`config.mk`:
```
export PLATFORM = ihp-sg13g2
export DESIGN_NAME = fusion_operand_formatter
export DESIGN_NICKNAME = d
export VERILOG_FILES = /design/src/rtl/fusion_pkg.sv /design/src/rtl/fusion_fmt_fifo.sv /design/src/rtl/fusion_operand_formatter.sv
export SDC_FILE = /design/constraint.sdc
export NUM_CORES = 1
export LEC_CHECK = 0
export BUFFER_PORTS_ARGS = -buffer_cell sg13g2_buf_4
export CORE_MARGIN = 24
export CORE_UTILIZATION = 28
export CTS_BUF_LIST = sg13g2_buf_8
export CTS_CLUSTER_DIAMETER = 200
export DETAILED_ROUTE_END_ITERATION = 8
export MAX_ROUTING_LAYER = Metal4
export PLACE_DENSITY = 0.41
export SYNTH_ARGS = -nofsm -noshare
export SYNTH_HDL_FRONTEND = slang
export SYNTH_HIERARCHICAL = 1
export SYNTH_SLANG_ARGS = --single-unit
```
`constraint.sdc`:
```
create_clock -name clk -period 1.75 [get_ports clk]
set_input_delay 0.175 -clock clk [delete_from_list [all_inputs] [get_ports clk]]
set_output_delay 0.175 -clock clk [all_outputs]
set_load 0.01 [all_outputs]
```
`src/rtl/fusion_pkg.sv`:
```
// Shared types and encoding helpers for the fusion-unit operand formatter.
package fusion_pkg;

    // One-hot bitwidth codes understood by the fusion unit.
    typedef enum logic [2:0] {
        BW_2B = 3'b001,
        BW_4B = 3'b010,
        BW_8B = 3'b100
    } bw_t;

    typedef enum logic [1:0] {
        IDLE,
        RUN,
        DRAIN
    } fmt_state_e;

    // FIFO entry: {last, input_forward, weight}
    localparam int unsigned EntryW = 65;

    function automatic logic bw_legal(logic [2:0] code);
        logic ok;
        case (code)
            BW_2B, BW_4B, BW_8B: ok = 1'b1;
            default:             ok = 1'b0;
        endcase
        return ok;
    endfunction

    function automatic logic [7:0] bw_mask(bw_t bw);
        logic [7:0] m;
        case (bw)
            BW_2B:   m = 8'h03;
            BW_4B:   m = 8'h0f;
            BW_8B:   m = 8'hff;
            default: m = 8'h00;
        endcase
        return m;
    endfunction

    // Each 2-bit brick of the activation is replicated across its own output byte.
    function automatic logic [31:0] encode_act(bw_t bw, logic [7:0] act);
        logic [7:0]  m;
        logic [31:0] r;
        m = act & bw_mask(bw);
        for (int k = 0; k < 4; k++) begin
            r[8*k +: 8] = {4{m[2*k +: 2]}};
        end
        return r;
    endfunction

    function automatic logic [31:0] encode_wgt(bw_t bw, logic [7:0] wgt);
        return {4{wgt & bw_mask(bw)}};
    endfunction

endpackage

```
`src/rtl/fusion_fmt_fifo.sv`:
```
// Registered (no fall-through) FIFO holding encoded operand words.
module fusion_fmt_fifo #(
    parameter int unsigned DEPTH = 2,
    parameter int unsigned WIDTH = 65,
    parameter int unsigned LvlW  = $clog2(DEPTH + 1)
) (
    input  logic             clk,
    input  logic             RST,
    input  logic             push,
    input  logic             pop,
    input  logic [WIDTH-1:0] wdata,
    output logic [WIDTH-1:0] rdata,
    output logic             full,
    output logic             empty,
    output logic [LvlW-1:0]  level
);

    localparam int unsigned PtrW = (DEPTH > 1) ? $clog2(DEPTH) : 1;

    logic [WIDTH-1:0] mem_q [DEPTH];
    logic [WIDTH-1:0] mem_d [DEPTH];
    logic [PtrW-1:0]  wr_ptr_q, wr_ptr_d;
    logic [PtrW-1:0]  rd_ptr_q, rd_ptr_d;
    logic [LvlW-1:0]  count_q, count_d;
    logic             do_push, do_pop;

    assign full    = (count_q == LvlW'(DEPTH));
    assign empty   = (count_q == '0);
    assign level   = count_q;
    assign rdata   = mem_q[rd_ptr_q];
    assign do_push = push && !full;
    assign do_pop  = pop && !empty;

    // Pointer wrap, occupancy and storage update.
    always_comb begin
        mem_d    = mem_q;
        wr_ptr_d = wr_ptr_q;
        rd_ptr_d = rd_ptr_q;
        count_d  = count_q;
        if (do_push) begin
            mem_d[wr_ptr_q] = wdata;
            wr_ptr_d = (wr_ptr_q == PtrW'(DEPTH - 1)) ? '0 : wr_ptr_q + PtrW'(1);
        end
        if (do_pop) begin
            rd_ptr_d = (rd_ptr_q == PtrW'(DEPTH - 1)) ? '0 : rd_ptr_q + PtrW'(1);
        end
        case ({do_push, do_pop})
            2'b10:   count_d = count_q + LvlW'(1);
            2'b01:   count_d = count_q - LvlW'(1);
            default: count_d = count_q;
        endcase
    end

    // State registers; storage cleared so outputs read zero out of reset.
    always_ff @(posedge clk) begin
        if (RST) begin
            for (int i = 0; i < DEPTH; i++) begin
                mem_q[i] <= '0;
            end
            wr_ptr_q <= '0;
            rd_ptr_q <= '0;
            count_q  <= '0;
        end else begin
            mem_q    <= mem_d;
            wr_ptr_q <= wr_ptr_d;
            rd_ptr_q <= rd_ptr_d;
            count_q  <= count_d;
        end
    end

endmodule

```
`src/rtl/fusion_operand_formatter.sv`:
```
// Producer side of the fusion-unit operand interface: encodes raw activation/weight
// byte pairs into bit-brick words and buffers them for the fusion-unit row.
// Optional build macro FUSION_FMT_STATS_EN adds a saturating stall_cnt output.
module fusion_operand_formatter
    import fusion_pkg::*;
#(
    parameter int unsigned DEPTH = 2,
    parameter int unsigned LEN_W = 8
) (
    input  logic             clk,
    input  logic             RST,
    input  logic             cfg_start,
    input  logic [LEN_W-1:0] cfg_len,
    input  logic [2:0]       cfg_in_bw,
    input  logic [2:0]       cfg_wt_bw,
    input  logic             cfg_in_signed,
    input  logic             cfg_wt_signed,
    input  logic             in_valid,
    output logic             in_ready,
    input  logic [7:0]       in_act,
    input  logic [7:0]       in_wgt,
    output logic             out_valid,
    input  logic             out_ready,
    output logic [31:0]      input_forward,
    output logic [31:0]      weight,
    output logic [2:0]       input_bitwidth,
    output logic [2:0]       weight_bitwidth,
    output logic [3:0]       input_sign,
    output logic [3:0]       weight_sign,
    output logic             out_last,
    output logic             busy,
`ifdef FUSION_FMT_STATS_EN
    output logic [15:0]      stall_cnt,
`endif
    output logic             done,
    output logic             err
);

    localparam int unsigned LvlW = $clog2(DEPTH + 1);

    fmt_state_e       state_q, state_d;
    logic [LEN_W-1:0] cnt_q, cnt_d;
    logic [2:0]       in_bw_q, in_bw_d;
    logic [2:0]       wt_bw_q, wt_bw_d;
    logic             in_signed_q, in_signed_d;
    logic             wt_signed_q, wt_signed_d;
    logic             done_q, done_d;
    logic             err_q, err_d;

    logic              cfg_legal;
    logic              start_accept;
    logic              push, pop;
    logic              fifo_full, fifo_empty;
    logic [LvlW-1:0]   fifo_level;
    logic [EntryW-1:0] fifo_wdata, fifo_rdata;
    logic              beat_last;

    assign cfg_legal    = bw_legal(cfg_in_bw) && bw_legal(cfg_wt_bw);
    assign start_accept = (state_q == IDLE) && cfg_start && cfg_legal;

    assign in_ready  = (state_q == RUN) && !fifo_full;
    assign push      = in_valid && in_ready;
    assign out_valid = !fifo_empty;
    assign pop       = out_valid && out_ready;
    assign beat_last = (cnt_q == LEN_W'(1));

    assign fifo_wdata = {beat_last,
                         encode_act(bw_t'(in_bw_q), in_act),
                         encode_wgt(bw_t'(wt_bw_q), in_wgt)};

    fusion_fmt_fifo #(
        .DEPTH (DEPTH),
        .WIDTH (EntryW),
        .LvlW  (LvlW)
    ) u_fifo (
        .clk   (clk),
        .RST   (RST),
        .push  (push),
        .pop   (pop),
        .wdata (fifo_wdata),
        .rdata (fifo_rdata),
        .full  (fifo_full),
        .empty (fifo_empty),
        .level (fifo_level)
    );

    assign {out_last, input_forward, weight} = fifo_rdata;
    assign input_bitwidth  = in_bw_q;
    assign weight_bitwidth = wt_bw_q;
    assign input_sign      = {4{in_signed_q}};
    assign weight_sign     = {4{wt_signed_q}};
    assign busy            = (state_q != IDLE);
    assign done            = done_q;
    assign err             = err_q;

    // Vector sequencing: config check, beat countdown, drain-then-done.
    always_comb begin
        state_d     = state_q;
        cnt_d       = cnt_q;
        in_bw_d     = in_bw_q;
        wt_bw_d     = wt_bw_q;
        in_signed_d = in_signed_q;
        wt_signed_d = wt_signed_q;
        done_d      = 1'b0;
        err_d       = 1'b0;
        unique case (state_q)
            IDLE: begin
                if (cfg_start) begin
                    if (!cfg_legal) begin
                        err_d = 1'b1;
                    end else if (cfg_len == '0) begin
                        done_d = 1'b1;
                    end else begin
                        in_bw_d     = cfg_in_bw;
                        wt_bw_d     = cfg_wt_bw;
                        in_signed_d = cfg_in_signed;
                        wt_signed_d = cfg_wt_signed;
                        cnt_d       = cfg_len;
                        state_d     = RUN;
                    end
                end
            end
            RUN: begin
                if (push) begin
                    cnt_d = cnt_q - LEN_W'(1);
                    if (beat_last) begin
                        state_d = DRAIN;
                    end
                end
            end
            DRAIN: begin
                // No pushes here, so the FIFO is empty after this edge when the
                // last entry is being popped now.
                if (fifo_empty || (pop && fifo_level == LvlW'(1))) begin
                    done_d  = 1'b1;
                    state_d = IDLE;
                end
            end
            default: state_d = IDLE;
        endcase
    end

    // FSM, latched configuration and pulse registers.
    always_ff @(posedge clk) begin
        if (RST) begin
            state_q     <= IDLE;
            cnt_q       <= '0;
            in_bw_q     <= '0;
            wt_bw_q     <= '0;
            in_signed_q <= 1'b0;
            wt_signed_q <= 1'b0;
            done_q      <= 1'b0;
            err_q       <= 1'b0;
        end else begin
            state_q     <= state_d;
            cnt_q       <= cnt_d;
            in_bw_q     <= in_bw_d;
            wt_bw_q     <= wt_bw_d;
            in_signed_q <= in_signed_d;
            wt_signed_q <= wt_signed_d;
            done_q      <= done_d;
            err_q       <= err_d;
        end
    end

`ifdef FUSION_FMT_STATS_EN
    logic [15:0] stall_cnt_q, stall_cnt_d;

    // Saturating count of cycles the consumer back-pressures a valid word.
    always_comb begin
        stall_cnt_d = stall_cnt_q;
        if (start_accept) begin
            stall_cnt_d = '0;
        end else if (out_valid && !out_ready && stall_cnt_q != 16'hffff) begin
            stall_cnt_d = stall_cnt_q + 16'd1;
        end
    end

    // Stall counter register.
    always_ff @(posedge clk) begin
        if (RST) begin
            stall_cnt_q <= '0;
        end else begin
            stall_cnt_q <= stall_cnt_d;
        end
    end

    assign stall_cnt = stall_cnt_q;
`else
    logic unused_start_accept;
    assign unused_start_accept = start_accept;
`endif

endmodule

```
# --- Yosys cells after proc, flatten, opt, wreduce, memory -nomap -nowiden ---
# Index checks and enable logic that the tools add are counted.
word_totals:
  reg_bits: 154
  latchBits: 0
  ram_bits: 0
  rom_bits: 0
  inputBits: 37
  out_inout_bits: 84
  word_cells: 107
  memories: 0
classes:
  n_addsub: 5
  n_mul: 0
  div: 0
  magnitude_cmp: 3
  n_eq_ne: 25
  shift: 0
  n_mux: 31
  bitwise: 7
  reduce_logical: 23
op_table:
  columns: ["op", "n"]
  rows:
  - ["65-bit 2-to-1 mux", 4]
  - ["130-bit bitwise mux", 1]
  - ["65-bit demux with 1-bit select", 1]
  - ["8-bit one-hot mux with 3 select lines", 2]
  - ["8-bit 2-to-1 mux", 4]
  - ["8-bit bitwise AND", 2]
  - ["8-bit one-hot mux with 2 select lines", 1]
  - ["3-bit by 1-bit == test with 1-bit output (second input constant)", 4]
  - ["3-bit by 2-bit == test with 1-bit output (second input constant)", 4]
  - ["3-bit == test (second input constant)", 4]
  - ["2-bit 2-to-1 mux", 6]
  - ["2-bit inequality test (second input constant)", 5]
  - ["1-bit 2-to-1 mux", 9]
  - ["3-bit OR reduction", 3]
  - ["8-bit by 1-bit == test with 1-bit output (second input constant)", 1]
  - ["1-bit logical AND", 8]
  - ["8-bit zero test", 1]
  - ["8-bit by 1-bit subtractor with 8-bit output (second input constant)", 1]
  - ["2-bit by 1-bit == test with 1-bit output (second input constant)", 3]
  - ["2-bit == test (second input constant)", 3]
  - ["2-bit one-hot mux with 3 select lines", 1]
  - ["6-bit AND reduction", 1]
  - ["2-bit nonzero test", 3]
  - ["5-bit AND reduction", 1]
  - ["other kinds (14)", 21]

# --- Logic depth before layout (Yosys ltp) ---
# Gate-level depths: netlist of the first run.
logic_depth:
  ltp_word: 7
  ltp_mapped: 13
  ltp_nobuf: 7

# --- By module ---
# The synthesis of the first run kept the hierarchy.
modules_own_cells:
  columns: ["mod", "instances", "cells_each", "area_each_um2", "seq_area_each_um2"]
  rows:
  - ["fusion_fmt_fifo", 1, 596, 12989.3, 6564.5]
  - ["fusion_operand_formatter", 1, 193, 2607.2, 979.8]

# --- Worst setup path after synthesis of the first run ---
# No wires, ideal clock.
synth_timing:
  kind: "reg2reg"
  startpoint: "register u_fifo.count_q[0], in the netlist u_fifo/level[0]"
  endpoint: "register u_fifo/mem_q[117] in the netlist's numbering"
  setup_time_ns: 0.118
  arrival_time_ns: 1.285
  required_time_ns: 1.632
  slack_ns: 0.347
  stages_incl_launch_ff: 14
  n_path_buf: 7
  period_less_slack_ns: 1.403
  cell_sequence: "dfrbpq_1 buf_8 nand2b_2 inv_1 nor2b_1 and2_1 buf_4 buf_8 buf_8 nand3b_1 buf_4 buf_16 buf_16 mux2_1"
synth_via:
  elab_chain_len: 5
synth_rtl:
  columns: ["item", "line", "source"]
  rows:
  - ["start, declared", "fusion_fmt_fifo.sv:24", "logic [LvlW-1:0] count_q, count_d;"]
  - ["start signal, assigned", "fusion_fmt_fifo.sv:67", "count_q <= count_d;"]
  - ["2-bit == test", "fusion_fmt_fifo.sv:27", "assign full = (count_q == LvlW'(DEPTH));"]
  - ["named net fifo_full", "fusion_operand_formatter.sv:53", "logic fifo_full, fifo_empty;"]
  - ["1-bit zero test", "fusion_operand_formatter.sv:61", "assign in_ready = (state_q == RUN) && !fifo_full;"]
  - ["1-bit logical AND", "fusion_operand_formatter.sv:61", null]
  - ["1-bit logical AND", "fusion_operand_formatter.sv:62", "assign push = in_valid && in_ready;"]
  - ["named net push", "fusion_operand_formatter.sv:52", "logic push, pop;"]
  - ["1-bit logical AND", "fusion_fmt_fifo.sv:31", "assign do_push = push && !full;"]
  - ["end signal, assigned", "fusion_fmt_fifo.sv:64", "mem_q <= mem_d;"]
  - ["end, declared", "fusion_fmt_fifo.sv:20", "logic [WIDTH-1:0] mem_q [DEPTH];"]
# The timed path passes the listed nets, and every way through them passes these cells.
# A chain may end at the register's enable or synchronous reset.

# --- Worst setup path in the final report of the first run ---
layout_timing:
  startpoint: "register u_fifo.rd_ptr_q"
  endpoint: "output weight[16]"
layout_via:
  elab_chain_len: 4
layout_rtl:
  columns: ["item", "line", "source"]
  rows:
  - ["start, declared", "fusion_fmt_fifo.sv:23", "logic [PtrW-1:0] rd_ptr_q, rd_ptr_d;"]
  - ["start signal, assigned", "fusion_fmt_fifo.sv:66", "rd_ptr_q <= rd_ptr_d;"]
  - ["1-bit NOT with 2-bit output (implied by the code)", "fusion_fmt_fifo.sv:30", "assign rdata = mem_q[rd_ptr_q];"]
  - ["65-bit 2-to-1 mux (implied by the code) (3 in series)", "fusion_fmt_fifo.sv:30", null]
  - ["end, declared", "fusion_operand_formatter.sv:25", "output logic [31:0] weight,"]
# Every way passes these cells. The select of a mux whose other input is x is not followed.

==> results of run 1 <==
-- area by class of cell --
cell class	count	area, µm²	area share
repair buffers	210	2450	0.127
flip-flops and latches	154	7540	0.392
clock inverters	6	32.7	0.00170
multi-input cells	557	6900	0.358
clock buffers	49	1160	0.0600
inverters	10	54.4	0.00283
tie cells	154	1120	0.0580
-- worst max-delay path: stages (launching register included) --
cell and delay (ns):
dfrbpq_1 0.30, buf_2 0.21, buf_2 0.20, mux2_1 0.21
buf_4 0.09
-- flip-flops by register name (all words and copies together) (netlist names), 2 cells and up --
| signal | count |
|---|---|
| state_q | 2 |
| u_fifo/level | 2 |
| cnt_q | 8 |
| input_bitwidth | 3 |
| weight_bitwidth | 3 |
| u_fifo/mem_q | 130 |
-- path summary, 6_finish.rpt --
| kind | depth (start not counted) | to | start | slack (ns) |
|---|---|---|---|---|
| min reg2reg | 2 | cnt_q[7] | cnt_q[7] | 0.30 |
| max | 4 | weight[16] | u_fifo/rd_ptr_q | 0.26 |
| min | 3 | err | cfg_start | 0.04 |
| max reg2reg | 8 | u_fifo/mem_q[121] | u_fifo/level[0] | 0.27 |
-- report_power, final --
part / total, W / internal [W] / switching [W]
combinational: 0.000364 / 0.000159 / 0.000205
clock: 0.00319 / 0.00206 / 0.00113
sequential: 0.00481 / 0.00480 / 0.0000161
-- metal layers --
layer   vias to the layer above  part of all wire  wire length, µm  track usage
Metal2                     2641              0.50            15900        0.116
Metal3                       10              0.50            16100       0.0986
Metal4                        0            0.0029               94            0
Metal5                        -                 0                0            -
Metal1                     3310                 -                -            -
-- logic make-up after synthesis --
family,count (synthesis)
simple gates,294
compound gates,61
flops,154
xor+xnor,4
mux,198
other cells,2
buf+inv,76
-- stage by stage --
step                hold WS, ns  area (µm²)   util  std cells  power, W
CTS                     0.00147       19300  0.354       1140   0.00846
detailed placement        0.293       18100  0.332       1085   0.00522
global placement          0.295       18100  0.332       1085   0.00523
finish                   0.0402       19300  0.354       1140   0.00837
global route            0.00186       19300  0.354       1140   0.00867
floorplan                 0.260       16700      -        941   0.00510
-- layout by cell type, fill, tap and decap left out, drive strengths merged --
cell type	count
buf	259
nand2	24
inv	16
and2	20
mux2	198
nor2	15
a21o	4
and4	1
tiehi	154
o21ai	32
xnor2	3
nand3b	2
a21oi	23
or3	4
nor4	3
dfrbpq	154
xor2	1
nand2b	5
nor3	9
or4	1
a22oi	2
nor2b	202
nand4	1
nand3	6
and3	1
==> metrics.yaml, run 1 <==
global_route:
  grt_pass1_wl_um: 48700
  antenna_found_initial: 0
  grt_start_max_net_pins: 17
  grt_pass1_vias: 6885
  track_usage: 0.0736
  grt.overflow.total: 0
sta:
  setup_violations: 0
  post-route-min-period_ns: 1.49
  period_share: 0.849
  maxSlewViolCount: 0
  fmax_mhz: 673
  fin_tns_setup_ns: 0
  rsz0062_at_grt: "no"
  fin_ws_ns: 0.265
  hold_viol: 0
  drv_fanout: 1
  maxSlewHeadroom: 0.846
  worst_slew_pin_slew_ns: 0.386
  fin_skew_ns: 0.00457
pwr:
  leakage_nw: 2290
  p_per_area_nw_per_um2: 434
  ir_drop_mv: 3.88
logic_synthesis:
  synth_area_leader_cell: "dfrbpq_1"
  synth-seq-cells: 154
  synth_xor_area_frac: 0.00372
  synth_most_common_cell: "nor2b_1"
  synth_cells: 789
  synth_cell_types: 35
  syn_area_um2: 15600
  synth_mux_area_frac: 0.230
  avgSynthCellArea_um2: 19.8
  synth_top_cell_area_share: 0.484
  synth-simple-area-share: 0.172
  yosys-top-cells-count: "nor2b_1 (202), mux2_1 (198), dfrbpq_1 (154)"
  synth_compound_area_frac: 0.0366
  seq_area_frac_synth: 0.484
  synth_area_leaders: "dfrbpq_1 (48%), mux2_1 (23%), nor2b_1 (12%)"
  synth_comb_area_leader: "multiplexers"
  dominantRegCellSynth: "dfrbpq_1"
  yosys_warnings: 4
worst_setup_path:
  path_class: "flip-flop to output port"
  setup.worst_path.start_class: "flip-flop"
  critPathMaxFanout: 8
  crit_path_end_kind: "output port"
  critPathRequiredTime_ns: 1.57
  worstPathArrival_ns: 1.31
final_layout:
  area_growth_pct: 23.5
  drive_gt1_frac: 0.167
  diodes: 0
  filler_cell_count: 3516
  nets: 1173
run_status:
  violations: "fanout limit"
  outcome: "finished with violations"
floorplan:
  die_h_um: 284
  nWellTaps: 0
  fp.dieW_um: 284
  num_rows: 61
  start_util: 0.287
  core_um2: 54300
  die_area_um2: 80700
  ios: 121
placement:
  place_hpwl_um: 24900
  gp_congestion: 0.649
  io_buffers: 120
  place_ws_ns: 0.258
cts:
  h-tree-depth: 5
  cts_resized: 0
  cts_tree: "built"
  cts_made_buffers: 49
  cts-root-buf: "buf_8"
  cts_sinks: 154
  clockBufferDepth: 3
  postCtsSetupBuffers: 0
  clk_pin_slew_ns: 0.03
  cts_hold_buf: 0
  clk_latency_ns: 0.30
detailed_routing:
  avgRoutedWirePerCell_um: 28.1
  drt_iter0_drc: 156
  drc: 0
  vias: 5961
  drt_wl_total_um: 32100
  drtAntennaViolNets: 0
  firstDrtPassIters: 4
  avgViaCountPerCell: 5.23
job:
  drv_cap: 0
min_path:
  hp-class: "input pin to flip-flop"
Note: power is estimated with default switching activity, not from simulation.
==> inputs of run 2 (changes only) <==
PLACE_DENSITY = 0.43   (was 0.41)
clock period = 1.35 ns   (was 1.75 ns; I/O delays follow)
==> metrics.yaml, run 2 (synthesis results as in run 1) <==
sta:
  post-route-min-period_ns: 1.24
  fmax_mhz: 809
  worst_slew_pin_slew_ns: 0.270
  maxSlewHeadroom: 0.892
  fin_skew_ns: 0.00458
  maxSlewViolCount: 0
  drv_fanout: 1
  setup_violations: 0
  rsz0062_at_grt: "no"
  period_share: 0.916
  hold_viol: 0
global_route:
  antenna_found_initial: 0
  busiest_layer: "Metal2"
  grt_start_max_net_pins: 17
  use_metal2: 0.121
  grt.overflow.total: 0
  grt_util_metal4: 0
  track_usage: 0.0725
  grt_pass1_wl_um: 48000
  metal3_usage: 0.0915
  grt_pass1_vias: 6828
worst_setup_path:
  crit_chain: "nand2b_2 -> inv_2 -> nor2b_1 -> and2_2 -> buf_2 -> buf_1 -> nand3b_1 -> a21o_1 -> a21oi_1"
  crit_path_end_kind: "flip-flop"
  regToRegStartpoint: "u_fifo/level[0]"
  path_buf_inv: 3
  reg2reg_slack_ns: 0.11
  setup.worst_path.start_class: "flip-flop"
  r2r_end: "u_fifo/level[1]"
  critPathMaxFanout: 7
  rr_worst_depth: 9
  cp_top_family: "simple AND/OR/NAND/NOR gates"
  worstPathArrival_ns: 1.42
  slowest_stage: "dfrbpq_2"
  path_class: "flip-flop to flip-flop"
  critPathRequiredTime_ns: 1.53
  slowest_delay_ns: 0.18
final_layout:
  area_growth_pct: 26.3
  drive_gt1_frac: 0.189
  layout_common_cells: "nor2b_1 (202), mux2_1 (198), tiehi (154)"
  diodes: 0
  regMostFlops: "u_fifo/mem_q"
  final_common_cell: "nor2b_1"
  nets: 1195
  top_regs: "u_fifo/mem_q x130, cnt_q x8"
  largest_register_ffs: 130
  final_cells: 1163
detailed_routing:
  avgRoutedWirePerCell_um: 27.3
  firstDrtPassIters: 4
  drt_iter0_drc: 157
  wl_metal2_um: 16400
  avgViaCountPerCell: 5.18
  drtAntennaViolNets: 0
  wl_metal4_um: 254
  wl_metal3_um: 15100
  drc: 0
  drt_wl_total_um: 31700
  vias: 6026
floorplan:
  start_util: 0.287
  nWellTaps: 0
  core_um2: 54300
  num_rows: 61
  ios: 121
  fp.dieW_um: 284
  die_area_um2: 80700
  die_h_um: 284
pwr:
  p_switching_w: 0.00176
  p_int_w: 0.00912
  switching_share: 0.161
  ir_drop_mv: 8.93
  p_per_area_nw_per_um2: 552
  clock_power_share: 0.380
  leakage_nw: 2280
  seq_power_share: 0.573
  total_power_w: 0.0109
  power_frac_comb: 0.047
run_status:
  outcome: "finished with violations"
  violations: "fanout limit"
min_path:
  min_to: "done"
  hp-class: "input pin to flip-flop"
  min_path_cells: 2
  worstHoldStart: "RST"
cts:
  cts-root-buf: "buf_8"
  clockBufferDepth: 3
  clk_pin_slew_ns: 0.03
  h-tree-depth: 5
  cts_made_buffers: 49
  cts_sinks: 154
  clk_latency_ns: 0.30
  cts_tree: "built"
placement:
  dp.cells: 1095
  place_hpwl_um: 24700
  io_buffers: 120
  gp_congestion: 0.621
job:
  drv_cap: 0
[run 2: worst max path at each step]
stage	from	slack [ns]	cells past startpoint	endpoint
4_1_cts	u_fifo/rd_ptr_q	0.01	4	weight[9]
5_1_grt	state_q[1]	0.002	3	in_ready
2_1_floorplan	u_fifo/level[0]	-0.007	13	u_fifo/mem_q[117]
6_report	u_fifo/level[0]	0.11	9	u_fifo/level[1]
3_5_place_dp	cfg_wt_bw[1]	0.06	8	input_bitwidth[1]
3_3_place_gp	cfg_wt_bw[1]	0.1	8	weight_bitwidth[2]
[run 2: metal layers]
metal	part of all wire	vias up
Metal1	-	3367
Metal2	0.52	2633
Metal3	0.48	26
Metal4	0.0080	0
Metal5	0	-
[run 2: per-stage QoR]
step	setup TNS, ns	worst slack, ns	area, µm²	hold slack, ns	util
after floorplan	-0.288	-0.00749	16800	0.220	-
after global placement	0	0.0976	18300	0.301	0.337
after detailed placement	0	0.0557	18300	0.299	0.337
after CTS	0	0.0108	19700	0.0257	0.362
after global routing	0	0.00190	19700	0.0233	0.363
final	0	0.113	19700	0.0458	0.363
[run 2: worst reg2reg max path, stage delays in order (launching register included)]
cell and delay, ns:
dfrbpq_2 0.18, nand2b_2 0.10, inv_2 0.04, nor2b_1 0.07, and2_2 0.13, buf_2 0.12
buf_1 0.17, nand3b_1 0.11, a21o_1 0.13, a21oi_1 0.07
[run 2: repair_timing]
| item | 4_1_cts | 5_1_grt |
|---|---|---|
| pin swaps | 0 | 2 |
| endpoints found under the hold margin | 9 | 0 |
| hold buffers | 9 | 0 |
| gates resized for setup | 2 | 8 |
| endpoints found under the setup margin | 38 | 30 |
| setup buffers | 0 | 3 |
[run 2: power by group through the flow]
stage	Clock [W]	Sequential, W	Combinational [W]
finish	0.00414	0.00624	0.000506
global route	0.00449	0.00624	0.000567
CTS	0.00426	0.00624	0.000512
detailed placement	0	0.00629	0.000493
global placement	0	0.00629	0.000499
floorplan	0	0.00629	0.000328
[run 2: final cells by class]
class,instances,area [µm²]
Tie cell,154,1120
Fill cell,3471,34600
Clock buffer,49,1160
Clock inverter,7,38.1
Multi-Input combinational cell,557,6900
Sequential cell,154,7550
Inverter,10,56.2
Timing Repair Buffer,232,2880
